**config.mk**
```make
export PLATFORM = asap7
export DESIGN_NAME = pipe_hazard_ctrl
export DESIGN_NICKNAME = d
export VERILOG_FILES = /design/src/rtl/pipe_hazard_ctrl.sv
export SDC_FILE = /design/constraint.sdc
export NUM_CORES = 1
export LEC_CHECK = 0
export ABC_CLOCK_PERIOD_IN_PS = 560
export BUFFER_PORTS_ARGS = -buffer_cell BUFx2_ASAP7_75t_R
export CAP_MARGIN = 10
export CORE_ASPECT_RATIO = 1.1
export CORE_MARGIN = 1
export CORE_UTILIZATION = 51
export CORNER = TC
export CTS_CLUSTER_SIZE = 8
export DETAILED_ROUTE_END_ITERATION = 7
export HOLD_SLACK_MARGIN = 15.0
export PLACE_DENSITY = 0.8
export SKIP_LAST_GASP = 1
export SLEW_MARGIN = 20
export SYNTH_ARGS = -nofsm -noshare
export SYNTH_HDL_FRONTEND = slang
export SYNTH_SLANG_ARGS = --single-unit
```
**constraint.sdc**
```tcl
# times in ps, capacitances in fF
create_clock -name clk -period 560 [get_ports clk]
set_clock_uncertainty 10 [all_clocks]
set_input_delay 84 -clock clk [delete_from_list [all_inputs] [get_ports clk]]
set_output_delay 84 -clock clk [all_outputs]
set_load 1 [all_outputs]
```
**src/rtl/pipe_hazard_ctrl.sv**
```systemverilog
// rtl/pipe_hazard_ctrl.sv - prioritised stall/flush generator with divider counter and fetch tracker
module pipe_hazard_ctrl #(
    parameter int DIV_CYCLES = 32
) (
    input  logic       clk,
    input  logic       rst_n,
    input  logic       exc_flush,
    input  logic       d_wait,
    input  logic       div_start,
    input  logic       ex_load,
    input  logic [4:0] ex_wreg,
    input  logic [4:0] id_rs,
    input  logic [4:0] id_rt,
    input  logic       id_use_rs,
    input  logic       id_use_rt,
    input  logic       i_req,
    input  logic       i_addr_ok,
    input  logic       i_data_ok,
    output logic [4:0] stall,
    output logic [4:0] flush,
    output logic       div_ready,
    output logic       i_discard
);

    typedef enum logic [1:0] {DIV_IDLE, DIV_RUN, DIV_DONE} div_state_e;
    typedef enum logic [1:0] {I_IDLE, I_WAIT, I_DISCARD} i_state_e;

    localparam logic [5:0] DIV_LOAD = 6'(DIV_CYCLES - 1);

    div_state_e div_state_q, div_state_d;
    i_state_e   i_state_q, i_state_d;
    logic [5:0] cnt_q, cnt_d;

    logic       load_use;
    logic       div_busy;
    logic       i_stall;
    logic [2:0] depth;

    always_comb begin
        load_use = ex_load && (ex_wreg != 5'd0) &&
                   ((id_use_rs && (id_rs == ex_wreg)) || (id_use_rt && (id_rt == ex_wreg)));
        div_busy = (div_state_q == DIV_RUN) || ((div_state_q == DIV_IDLE) && div_start);
        i_stall  = ((i_state_q == I_IDLE) && i_req && !i_addr_ok) ||
                   ((i_state_q == I_WAIT) && !i_data_ok) ||
                   (i_state_q == I_DISCARD);
        div_ready = (div_state_q == DIV_DONE);
        i_discard = (i_state_q == I_DISCARD);
    end

    // Stall depth d freezes registers 0..d-1 and bubbles register d.
    always_comb begin
        depth = 3'd0;
        if (d_wait)        depth = 3'd4;
        else if (div_busy) depth = 3'd3;
        else if (load_use) depth = 3'd2;
        else if (i_stall)  depth = 3'd1;

        stall = 5'b00000;
        flush = 5'b00000;
        if (exc_flush) begin
            flush = 5'b11110;
        end else begin
            case (depth)
                3'd1:    begin stall = 5'b00001; flush = 5'b00010; end
                3'd2:    begin stall = 5'b00011; flush = 5'b00100; end
                3'd3:    begin stall = 5'b00111; flush = 5'b01000; end
                3'd4:    begin stall = 5'b01111; flush = 5'b10000; end
                default: begin stall = 5'b00000; flush = 5'b00000; end
            endcase
        end
    end

    always_comb begin
        div_state_d = div_state_q;
        cnt_d       = cnt_q;
        case (div_state_q)
            DIV_IDLE: if (div_start) begin
                div_state_d = DIV_RUN;
                cnt_d       = DIV_LOAD;
            end
            DIV_RUN: begin
                if (cnt_q == 6'd1) div_state_d = DIV_DONE;
                else               cnt_d = cnt_q - 6'd1;
            end
            // Result is held until the divide actually leaves EX.
            DIV_DONE: if (!stall[2]) div_state_d = DIV_IDLE;
            default:  div_state_d = DIV_IDLE;
        endcase
        if (exc_flush) begin
            div_state_d = DIV_IDLE;
            cnt_d       = 6'd0;
        end
    end

    always_comb begin
        i_state_d = i_state_q;
        case (i_state_q)
            I_IDLE: if (i_req && i_addr_ok) i_state_d = I_WAIT;
            I_WAIT: begin
                if (i_data_ok)      i_state_d = I_IDLE;
                else if (exc_flush) i_state_d = I_DISCARD;
            end
            I_DISCARD: if (i_data_ok) i_state_d = I_IDLE;
            default:   i_state_d = I_IDLE;
        endcase
    end

    always_ff @(posedge clk or negedge rst_n) begin
        if (!rst_n) begin
            div_state_q <= DIV_IDLE;
            i_state_q   <= I_IDLE;
            cnt_q       <= 6'd0;
        end else begin
            div_state_q <= div_state_d;
            i_state_q   <= i_state_d;
            cnt_q       <= cnt_d;
        end
    end

endmodule

```
Word-level counts from Yosys, hierarchy flattened
Cells that the tools add are included.
{"block": "totals", "reg_bits": 10, "in_bits": 26, "out_inout_bits": 12, "wordCells": 66}
{"block": "op_classes", "add_sub_neg": 1, "eq_ne": 18, "muxes": 22, "n_reduce_logical": 22}
{"operator": "2-to-1 mux 2 bit", "count": 10}
{"operator": "one-hot mux 5 bit (4 select lines)", "count": 1}
{"operator": "2-to-1 mux 6 bit", "count": 3}
{"operator": "one-hot mux 4 bit (4 select lines)", "count": 1}
{"operator": "!= test 3 bit (second input constant)", "count": 4}
{"operator": "one-hot mux 2 bit (3 select lines)", "count": 2}
{"operator": "one-hot mux 6 bit (2 select lines)", "count": 1}
{"operator": "equality test 5 bit", "count": 2}
{"operator": "logical AND 1 bit", "count": 9}
{"operator": "AND reduction 3 bit", "count": 3}
{"operator": "equality test 3 x 2 -> 1 bit (second input constant)", "count": 2}
{"operator": "equality test 6 x 1 -> 1 bit (second input constant)", "count": 1}
{"operator": "subtractor 6 x 1 -> 6 bit (second input constant)", "count": 1}
{"operator": "2-to-1 mux 5 bit", "count": 1}
{"operator": "nonzero test 5 bit", "count": 1}
{"operator": "equality test 2 x 1 -> 1 bit (second input constant)", "count": 2}
{"operator": "equality test 2 bit (second input constant)", "count": 2}
{"operator": "zero test 2 bit", "count": 2}
{"operator": "logical OR 1 bit", "count": 4}
{"operator": "2-to-1 mux 4 bit", "count": 1}
{"operator": "equality test 3 x 1 -> 1 bit (second input constant)", "count": 1}
{"operator": "equality test 3 bit (second input constant)", "count": 1}
{"operator": "2-to-1 mux 3 bit", "count": 1}
{"operator": "!= test 3 x 2 -> 1 bit (second input constant)", "count": 1}
{"operator": "5 further kinds", "count": 6}

Depth between registers and ports, before layout
Gate-level depths: netlist of run 1.
{"block": "logic_depth", "ltp_word": 15, "depth_mapped": 6, "mapped_depth_nobuf": 5}

Worst setup path before layout of run 1
OpenSTA, ideal clock, no wires.
{"block": "synth_path", "path_type": "input-to-output", "start": "in id_rs[0]", "end": "out flush[1]", "arrival_ps": 216.4, "required_ps": 466.0, "setup_slack_ps": 249.6, "path_stages": 5, "path_buffers": 0, "path_cell_list": "XNOR2x2 -> AND2x2 -> AO32x1 -> NAND3x1 -> AO21x1"}
{"block": "synth_between", "elab_chain_cells": 10, "word_cells_on_any_way": 13, "classes_between": "eq/ne: 5; mux: 5; reduce/logical: 3"}
{"element": "from (decl)", "line_no": "12", "source": "input logic [4:0] id_rs,"}
{"element": "equality test 5 bit *", "line_no": "41", "source": "((id_use_rs && (id_rs == ex_wreg)) || (id_use_rt && (id_rt == ex_wreg)));"}
{"element": "logical AND 1 bit *", "line_no": "41"}
{"element": "logical OR 1 bit *", "line_no": "41"}
{"element": "logical AND 1 bit *", "line_no": "40", "source": "load_use = ex_load && (ex_wreg != 5'd0) &&"}
{"element": "2-to-1 mux 2 bit *", "line_no": "55", "source": "else if (load_use) depth = 3'd2;"}
{"element": "2-to-1 mux 2 bit *", "line_no": "54", "source": "else if (div_busy) depth = 3'd3;"}
{"element": "2-to-1 mux 3 bit *", "line_no": "53", "source": "if (d_wait) depth = 3'd4;"}
{"element": "equality test 3 bit, or another cell as far along", "line_no": "63", "source": "case (depth)"}
{"element": "one-hot mux 5 bit (4 select lines) *", "line_no": "63"}
{"element": "2-to-1 mux 5 bit *", "line_no": "60", "source": "if (exc_flush) begin"}
{"element": "to (decl)", "line_no": "20", "source": "output logic [4:0] flush,"}
Mark *: on every way between the ends. The rest lies on a longest branch, timed or not.

Worst setup path after layout of run 1
{"block": "layout_path", "start": "reg div_state_q[0]", "end": "out flush[1]"}
{"block": "layout_between", "elab_chain_cells": 8, "word_cells_on_any_way": 12, "classes_between": "eq/ne: 5; mux: 4; reduce/logical: 3"}
{"element": "from (decl)", "line_no": "30", "source": "div_state_e div_state_q, div_state_d;"}
{"element": "from (signal assigned)", "line_no": "114", "source": "div_state_q <= div_state_d;"}
{"element": "zero test 2 bit", "line_no": "42", "source": "div_busy = (div_state_q == DIV_RUN) || ((div_state_q == DIV_IDLE) && div_start);"}
{"element": "logical AND 1 bit", "line_no": "42"}
{"element": "logical OR 1 bit *", "line_no": "42"}
{"element": "2-to-1 mux 2 bit *", "line_no": "54"}
{"element": "2-to-1 mux 3 bit *", "line_no": "53"}
{"element": "equality test 3 bit, or another cell as far along", "line_no": "63"}
{"element": "one-hot mux 5 bit (4 select lines) *", "line_no": "63"}
{"element": "2-to-1 mux 5 bit *", "line_no": "60"}
Marked as above.

==> impl_metrics.tcl, run 1 <==
set metrics [dict create \
    postCtsSetupBuffers 0 \
    dp.cells 174 \
    fmax_mhz 2806 \
    final.setup.tns_ps 0 \
    drt_iter0_drc 25 \
    yosysWarningCount 1 \
    die_area_um2 48.36 \
    yosys.area.top_type "DFFASRHQNx1" \
    dp_hpwl_um 214.7 \
    grt_pass1_vias 1084 \
    yosysMostFrequentCell "INVx1" \
    hold_buffers 0 \
    period_share_pct 63.64 \
    rsz0062_at_grt "false" \
    synth_area_leaders "DFFASRHQNx1 (30%), XNOR2x2 (13%), OAI21x1 (7.5%)" \
    slowest_delay_ps 74 \
    clk_latency_ps 40 \
    power.density_nw_per_um2 3963 \
    fillers 128 \
    instances_no_fill 178 \
    critical_path.top_delay_family "flip-flops" \
    power.leakage_nw 11.24 \
    path_cells "INVx1, OA21x2, NOR2x1, AND2x2, AO21x1, BUFx2" \
    end_kind "primary output" \
    synth_top_area_share_pct 30.30 \
    ys_seq_area_share_pct 30.30 \
    maxSlewViolCount 0 \
    clkTransAtPathRegs_ps 20 \
    async_flop_share_pct 100.0 \
    gr-usage-m4_pct 3.791 \
    status "finished, final reports clean" \
    placement.io_buffers 35 \
    synth_commonest_cells "INVx1 (12), DFFASRHQNx1 (10), XNOR2x2 (10)" \
    antenna_left 0 \
    synthesis.area_um2 12.51 \
    syn_avg_cell_area_um2 0.1264 \
    globalRouteOverflowTotal 0 \
    grt_usage_pct 7.060 \
    cts_max_path_buffers 2 \
    layout-drive-gt1-share_pct 48.59 \
    synth_cell_types 26 \
    root_buffer "BUFx2" \
    routed_wl_um 252 \
    hold_violations 0 \
    gr-usage-m2_pct 12.65 \
    setup_viol 0 \
    synth-main-ff-cell "DFFASRHQNx1" \
    syn-instance-count 99 \
    ys_seq_elements 10 \
    drv_cap 0 \
    cp.arrival_ps 262 \
    dr.pass1.iters 2 \
    cts_resized 0 \
    gp_congestion 0.5458 \
    htreeDepth 1 \
    avgViaCountPerCell 5.663 \
    layout.nets 169 \
    antenna_cells 0 \
    std_cell_rows 18 \
    area_growth_pct 30.88 \
    path_buf_inv 2 \
    vias 1008 \
    wl_per_cell_um 1.416 \
    cp-start-kind "flip-flop" \
    path_class "flip-flop to primary output" \
    tightest_slew_ps 70.77 \
    grt_pass1_wl_um 430 \
    r2r_slack_ps 296 \
    die_y_um 7.194 \
    m3_usage_pct 13.52 \
    cts_tree "built" \
    grt_max_degree 14 \
    io_pins 38 \
    path_max_fanout 5 \
    core_um2 22.57 \
    timing.slew.headroom_pct 77.88 \
    min_path_type "input port to async pin" \
    top_usage_layer "M3" \
    remaining_drc_errors 0 \
    cts_buffers 3 \
    initial_utilization_pct 55.43 \
    clkSinkCount 10 \
    fp.dieW_um 6.722 \
    critPathSlowestCell "DFFASRHQNx1" \
    power.total_mw 0.06490 \
    vdd_drop_max_mv 2.025 \
    fin_crit_ps 356.4 \
    required_ps 466 \
]
final timing paths:
path,start,end,depth (start not counted)
setup / recovery,div_state_q[0],flush[1],6
hold / removal,rst_n,cnt_q[4],1
setup reg to reg,cnt_q[0],cnt_q[4],4
hold reg to reg,cnt_q[4],cnt_q[4],1
max in group asynchronous,rst_n,cnt_q[0],1
min in group clk,cnt_q[4],cnt_q[4],1
cells in the final DEF (no fill, tap or decap), drive strengths merged, types with 2 or more instances in the layout:
cell type	synthesis	routed
AND2	8	8
AND3	8	8
AND4	2	2
AO21	5	5
AO32	2	2
AOI21	3	3
BUF	6	39
DFFASRHQN	10	10
INV	12	12
NAND2	3	3
NOR2	5	5
OA21	8	8
OAI21	8	8
OR5	2	2
TIEHI	1	10
TIELO	1	2
XNOR2	10	10
metrics by stage:
stage          area [µm²]  hold WS [ps]  utilization (%)  setup slack [ps]
6_report            16.37         28.76            72.55             203.6
5_1_grt             16.37         28.98            72.55             196.0
4_1_cts             16.37         29.50            72.55             203.6
3_5_place_dp        15.98         51.78            70.80             204.3
3_3_place_gp        15.98         51.46            70.80             206.9
2_1_floorplan       12.95         48.29                -             249.6
cell type report:
class | count | area, µm² | area share (%)
well taps | 36 | 1.050 | 6.411
flip-flops and latches | 10 | 3.791 | 23.15
repair buffers | 35 | 2.552 | 15.58
clock buffers | 4 | 0.3937 | 2.404
tie cells | 12 | 0.5249 | 3.206
inverters | 12 | 0.5249 | 3.206
multi-input cells | 69 | 7.538 | 46.04
sequential cells by signal, summed over array words and instances, names as in the netlist:
| name | count |
|---|---|
| cnt_q | 6 |
| div_state_q | 2 |
| i_state_q | 2 |
power by group:
part / internal, mW / switching, mW
clock: 0.0114 / 0.00734
combinational: 0.0133 / 0.0112
sequential: 0.0184 / 0.00322
total: 0.0431 / 0.0218
logic make-up after synthesis:
group	Yosys count	synth area share, %
AO/OA/AOI/OAI	28	24.24
XOR/XNOR	10	12.82
buffers and inverters	18	8.741
flip-flops	10	30.30
other	2	0.6993
AND/OR/NAND/NOR	31	23.19
per-layer routing:
| layer | wire [µm] | up-vias |
|---|---|---|
| M1 | - | 405 |
| M2 | 83 | 520 |
| M3 | 118 | 63 |
| M4 | 29 | 20 |
| M5 | 21 | 0 |
| M6 | 0 | 0 |
| M7 | 0 | - |
Power figures use the tool's default switching activity.
==> run 2: changes to the inputs <==
--- a/config.mk
+++ b/config.mk
@@ -5,7 +5,8 @@
 export SDC_FILE = /design/constraint.sdc
 export NUM_CORES = 1
 export LEC_CHECK = 0
-export ABC_CLOCK_PERIOD_IN_PS = 560
+export ABC_AREA = 1
+export ABC_CLOCK_PERIOD_IN_PS = 360
 export BUFFER_PORTS_ARGS = -buffer_cell BUFx2_ASAP7_75t_R
 export CAP_MARGIN = 10
 export CORE_ASPECT_RATIO = 1.1
@@ -15,7 +16,7 @@
 export CTS_CLUSTER_SIZE = 8
 export DETAILED_ROUTE_END_ITERATION = 7
 export HOLD_SLACK_MARGIN = 15.0
-export PLACE_DENSITY = 0.8
+export PLACE_DENSITY = 0.77
 export SKIP_LAST_GASP = 1
 export SLEW_MARGIN = 20
 export SYNTH_ARGS = -nofsm -noshare
==> constraint.sdc (replaced) <==
# times in ps, capacitances in fF
create_clock -name clk -period 360 [get_ports clk]
set_clock_uncertainty 10 [all_clocks]
set_input_delay 54 -clock clk [delete_from_list [all_inputs] [get_ports clk]]
set_output_delay 54 -clock clk [all_outputs]
set_load 1 [all_outputs]
==> run 2 against run 1 <==
Effect of this change:
- sequential share of layout area is 4.3 points lower
- final cell count up 26%
- worst setup slack got worse by 150 ps
- area after synthesis rose by 28%
- hold slack worse by 12 ps
- critical path type unchanged
- flip-flop and latch count did not move
- largest cell class unchanged
- combinational power rose to 2.9 times the previous value
- register-to-register slack worse by 210 ps
- first-iteration DRC count up 32%
- cell area grew 23%
- die area is 19% higher
- synthesized cell count increased by 37%
==> impl_metrics.tcl, run 2 <==
set metrics [dict create \
    status "finished, final reports clean" \
    ys_seq_elements 10 \
    dp_hpwl_um 250.8 \
    layout.nets 210 \
    synthesis.area_um2 15.99 \
    clk_latency_ps 38 \
    power.leakage_nw 12.88 \
    root_buffer "BUFx2" \
    most-common-layout-cells "BUFx2 (39), NAND2x1 (31), INVx1 (21)" \
    path_class "flip-flop to primary output" \
    synth_area_leaders "DFFASRHQNx1 (24%), NAND2x1 (17%), XNOR2x2 (10%)" \
    min_path_type "input port to async pin" \
    fin_crit_ps 310.3 \
    reg.largest.list "cnt_q x6, div_state_q x2, i_state_q x2" \
    globalRouteOverflowTotal 0 \
    fp.dieW_um 7.339 \
    fillers 184 \
    cts_buffers 3 \
    clkSinkCount 10 \
    grt_pass1_vias 1269 \
    async_flop_share_pct 100.0 \
    io_pins 38 \
    setup_viol 0 \
    instances_no_fill 224 \
    rsz0062_at_grt "false" \
    routed_wl_um 281 \
    cts_max_path_buffers 2 \
    gp_congestion 0.5200 \
    layout-drive-gt1-share_pct 36.81 \
    multiInputGateArea_um2 10.63 \
    top_register "cnt_q" \
    die_area_um2 57.78 \
    initial_utilization_pct 53.30 \
    remaining_drc_errors 0 \
    yosys.area.top_type "DFFASRHQNx1" \
    syn-instance-count 136 \
    cp-start-kind "flip-flop" \
    cts_resized 0 \
    synth-main-ff-cell "DFFASRHQNx1" \
    largest_register_ffs 6 \
    timing.rr.start "cnt_q[2]" \
    synth_cell_types 26 \
    core_um2 30.01 \
    placement.io_buffers 35 \
    vias 1156 \
    drt_iter0_drc 33 \
    antenna_cells 0 \
    grt_max_degree 11 \
    clkTransAtPathRegs_ps 18 \
    final_common_cell "BUFx2" \
    maxSlewViolCount 0 \
    power.density_nw_per_um2 6499 \
    ys_seq_area_share_pct 23.70 \
    ff_latch_area_um2 3.791 \
    dr.pass1.iters 3 \
    htreeDepth 1 \
    wirelength_m2_um 98 \
    synth_commonest_cells "NAND2x1 (31), INVx1 (21), NOR2x1 (16)" \
    std_cell_rows 21 \
    synth_top_area_share_pct 23.70 \
    cp.arrival_ps 246 \
    hold_violations 0 \
    grt_usage_pct 6.661 \
    required_ps 296 \
    tightest_slew_ps 82.59 \
    cts_tree "built" \
    postCtsSetupBuffers 0 \
    fmax_mhz 3223 \
    die_y_um 7.873 \
    final.setup.tns_ps 0 \
    dp.cells 220 \
    antenna_left 0 \
    drv_cap 0 \
    wl_per_cell_um 1.254 \
    vdd_drop_max_mv 4.466 \
    yosysMostFrequentCell "NAND2x1" \
    wl_m4_um 24 \
    syn_avg_cell_area_um2 0.1176 \
    end_kind "primary output" \
    timing.slew.headroom_pct 74.19 \
    area_growth_pct 25.62 \
    whs_ps 16.66 \
    r2r_slack_ps 91 \
    critical_path.startpoint "i_state_q[1]" \
    period_share_pct 86.19 \
    avgViaCountPerCell 5.161 \
    grt_pass1_wl_um 495 \
    path_max_fanout 4 \
    m3_length_um 136 \
    yosysWarningCount 1 \
]
==> run 2: cell families (layout without fill, tap and decap cells) <==
| logic type | after synthesis | in the layout | synth area share, % |
|---|---|---|---|
| AND/OR/NAND/NOR | 65 | 65 | 37.92 |
| AO/OA/AOI/OAI | 16 | 16 | 11.49 |
| buffers and inverters | 26 | 62 | 9.298 |
| XOR/XNOR | 17 | 17 | 17.05 |
| flip-flops | 10 | 10 | 23.70 |
| other | 2 | 12 | 0.5469 |
==> run 2: repair_timing <==
action,in CTS,in global routing
endpoints found under the hold margin,10,0
setup endpoints to repair,0,0
hold buffers,1,0
==> run 2: critical path: stages (launching register included) <==
cell and delay, ps:
DFFASRHQNx1 72, INVx1 17, OR3x1 32, INVx1 15, OR3x1 22, NOR2x1 13
AOI21x1 16, BUFx2 21
==> run 2: power by group <==
part           switching (mW)  internal [mW]
clock                  0.0100        0.00857
combinational          0.0359         0.0353
sequential            0.00721         0.0335
total                  0.0531         0.0775
==> run 2: area by class of cell <==
type / count / area share [%]
inverters: 23 / 5.370
repair buffers: 36 / 13.06
multi-input cells: 98 / 52.90
well taps: 42 / 6.096
clock buffers: 3 / 1.089
tie cells: 12 / 2.612
flip-flops and latches: 10 / 18.87
==> run 2: path summary, 6_finish.rpt <==
kind / end / cells past startpoint
worst max-delay path: flush[1] / 7
worst min-delay path: cnt_q[4] / 2
worst max register to register: cnt_q[4] / 7
worst min register to register: cnt_q[5] / 2
max in group asynchronous: cnt_q[3] / 2
min in group clk: i_state_q[1] / 3
==> run 2: routing by layer <==
metal | part of all wire, % | GRT usage, %
M4 | 8.5 | 2.408
M7 | 0 | 0
M2 | 35 | 13.03
M6 | 0 | 0
M3 | 48 | 13.64
M5 | 7.5 | 3.623
==> run 2: stage by stage <==
stage / total power [mW] / cell area [µm²] / setup WS [ps] / util, %
6_report: 0.1306 / 20.09 / 49.71 / 66.96
5_1_grt: 0.1359 / 20.09 / 41.50 / 66.96
4_1_cts: 0.1313 / 20.09 / 49.13 / 66.96
3_5_place_dp: 0.1126 / 19.80 / 62.33 / 65.99
3_3_place_gp: 0.1117 / 19.80 / 64.78 / 65.99
2_1_floorplan: 0.09775 / 16.43 / 115.2 / -
==> run 3: changes to the inputs <==
--- a/config.mk
+++ b/config.mk
@@ -5,13 +5,12 @@
 export SDC_FILE = /design/constraint.sdc
 export NUM_CORES = 1
 export LEC_CHECK = 0
-export ABC_AREA = 1
 export ABC_CLOCK_PERIOD_IN_PS = 360
 export BUFFER_PORTS_ARGS = -buffer_cell BUFx2_ASAP7_75t_R
 export CAP_MARGIN = 10
 export CORE_ASPECT_RATIO = 1.1
-export CORE_MARGIN = 1
-export CORE_UTILIZATION = 51
+export CORE_MARGIN = 2
+export CORE_UTILIZATION = 49
 export CORNER = TC
 export CTS_CLUSTER_SIZE = 8
 export DETAILED_ROUTE_END_ITERATION = 7
==> run 3 against run 2 <==
Effect of this change:
- via count fell by 12%
- power fell by 31%
- final cell count down 20%
- wire length shrank 0.71%
- largest cell class unchanged
- combinational power down 46%
- clock power is essentially flat
- critical path depth is 1 lower
- hold slack lost 0.29 ps
- cell area down 19%
- die area is 42% higher
- sequential share of layout area rose by 4.3 points
- register-to-register slack improved by 8 ps
==> impl_metrics.tcl, run 3 (synthesis results as in run 1) <==
set metrics [dict create \
    status "finished, final reports clean" \
    vdd_drop_max_mv 2.153 \
    antenna_left 0 \
    power.leakage_nw 11.07 \
    wl_per_cell_um 1.550 \
    fin_crit_ps 324.1 \
    path_max_fanout 5 \
    die_y_um 9.299 \
    fmax_mhz 3085 \
    vias 1022 \
    cts_buffers 3 \
    pre_cts_slack_ps 65.63 \
    cts_max_path_buffers 2 \
    htreeDepth 1 \
    drv_cap 0 \
    root_buffer "BUFx2" \
    io_pins 38 \
    layout-drive-gt1-share_pct 48.59 \
    core_um2 24.38 \
    whs_ps 16.38 \
    maxSlewViolCount 0 \
    avgViaCountPerCell 5.678 \
    path_class "flip-flop to primary output" \
    cp-start-kind "flip-flop" \
    fp.dieW_um 8.817 \
    grt_max_degree 14 \
    grt_pass1_vias 1022 \
    clkTransAtPathRegs_ps 18 \
    initial_utilization_pct 51.32 \
    rsz0062_at_grt "false" \
    setup_viol 0 \
    routed_wl_um 279 \
    power.density_nw_per_um2 5548 \
    globalRouteOverflowTotal 0 \
    grt_pass1_wl_um 465 \
    final_util_pct 66.99 \
    wirelength_m2_um 73 \
    top_register "cnt_q" \
    critPathSlowestCell "DFFASRHQNx1" \
    final.setup.tns_ps 0 \
    critical_path.top_delay_family "flip-flops" \
    area_growth_pct 30.53 \
    drt_iter0_drc 26 \
    gp_congestion 0.4807 \
    required_ps 296 \
    timing.slew.headroom_pct 78.35 \
    end_kind "primary output" \
    die_area_um2 81.99 \
    slowest_delay_ps 73 \
    clk_latency_ps 39 \
    clkSinkCount 10 \
    min_path_type "input port to async pin" \
    fillers 142 \
    remaining_drc_errors 0 \
    layout.nets 170 \
    largest_register_ffs 6 \
    path_buf_inv 2 \
    grt_usage_pct 4.377 \
    reg.largest.list "cnt_q x6, div_state_q x2, i_state_q x2" \
    path_cells "INVx1, OA21x2, NOR2x1, AND2x2, AO21x1, BUFx2" \
    wl_m4_um 31 \
    antenna_cells 0 \
    final_common_cell "BUFx2" \
    cp.arrival_ps 260 \
    postCtsSetupBuffers 0 \
    setup_slack_ps 35.88 \
    cts_tree "built" \
    power.total_mw 0.09060 \
    placement.io_buffers 35 \
    hold_violations 0 \
    period_share_pct 90.03 \
    most-common-layout-cells "BUFx2 (39), INVx1 (12), XNOR2x2 (10), DFFASRHQNx1 (10), TIEHIx1 (10)" \
    dp_hpwl_um 251.5 \
    dr.pass1.iters 3 \
    tightest_slew_ps 69.29 \
    std_cell_rows 19 \
    m3_length_um 143 \
]
## run 3: cell types whose count changed in the layout (fill, tap and decap cells not counted), moves of 2 or more
cell,previous run,this run
AND2x2,5,8
AND3x1,2,7
AO21x1,1,5
AO22x1,2,0
INVx1,21,12
NAND2x1,31,3
NOR2x1,16,5
NOR3x1,3,0
OA21x2,2,8
OAI21x1,5,8
OR3x1,4,0
OR5x1,0,2
XOR2x2,7,0
## run 3: layout make-up
| type | count | area (µm²) | share of cell area, % |
|---|---|---|---|
| inverters | 12 | 0.5249 | 3.214 |
| multi-input cells | 69 | 7.538 | 46.16 |
| flip-flops and latches | 10 | 3.791 | 23.21 |
| tie cells | 12 | 0.5249 | 3.214 |
| clock buffers | 3 | 0.2187 | 1.339 |
| repair buffers | 36 | 2.624 | 16.07 |
| well taps | 38 | 1.108 | 6.786 |
## run 3: path summary, 6_finish.rpt
check / startpoint / endpoint / slack, ps / cells past startpoint
setup reg to reg: cnt_q[0] / cnt_q[3] / 98 / 4
hold / removal: rst_n / cnt_q[5] / 16 / 2
setup / recovery: div_state_q[0] / flush[1] / 36 / 6
hold reg to reg: cnt_q[4] / cnt_q[4] / 53 / 1
max in group asynchronous: rst_n / i_state_q[1] / 307 / 2
min in group clk: i_data_ok / i_state_q[1] / 31 / 3
## run 3: stage by stage
step                instance area [µm²]  std cells
finish                            16.33        180
global route                      16.33        180
CTS                               16.33        180
detailed placement                16.04        176
global placement                  16.04        176
floorplan                         12.95        109
## run 3: layer usage
layer / part of all wire [%] / track usage [%] / vias to the layer above
M5: 11 / 2.530 / 0
M4: 11 / 3.171 / 30
M3: 51 / 9.161 / 64
M1: - / - / 406
M7: 0 / 0 / -
M2: 26 / 6.592 / 522
M6: 0 / 0 / 0
## run 3: report_power, final
| group | switching, mW | internal (mW) | total (mW) | leakage [nW] |
|---|---|---|---|---|
| Clock | 0.00992 | 0.00855 | 0.0185 | 0.205 |
| Combinational | 0.0176 | 0.0208 | 0.0384 | 9.25 |
| Sequential | 0.00501 | 0.0287 | 0.0337 | 1.61 |
| Total | 0.0325 | 0.0581 | 0.0906 | 11.1 |
## run 3: timing repair
| item | CTS | global route |
|---|---|---|
| hold buffers | 1 | 0 |
| hold endpoints to repair | 10 | 0 |
| resized for setup | 0 | 0 |
## run 3: worst reg2reg max path, stage delays in order, from the launching register on
cell         delay, ps
DFFASRHQNx1         86
OR5x1               60
AO21x1              46
OA21x2              30
OAI21x1             12
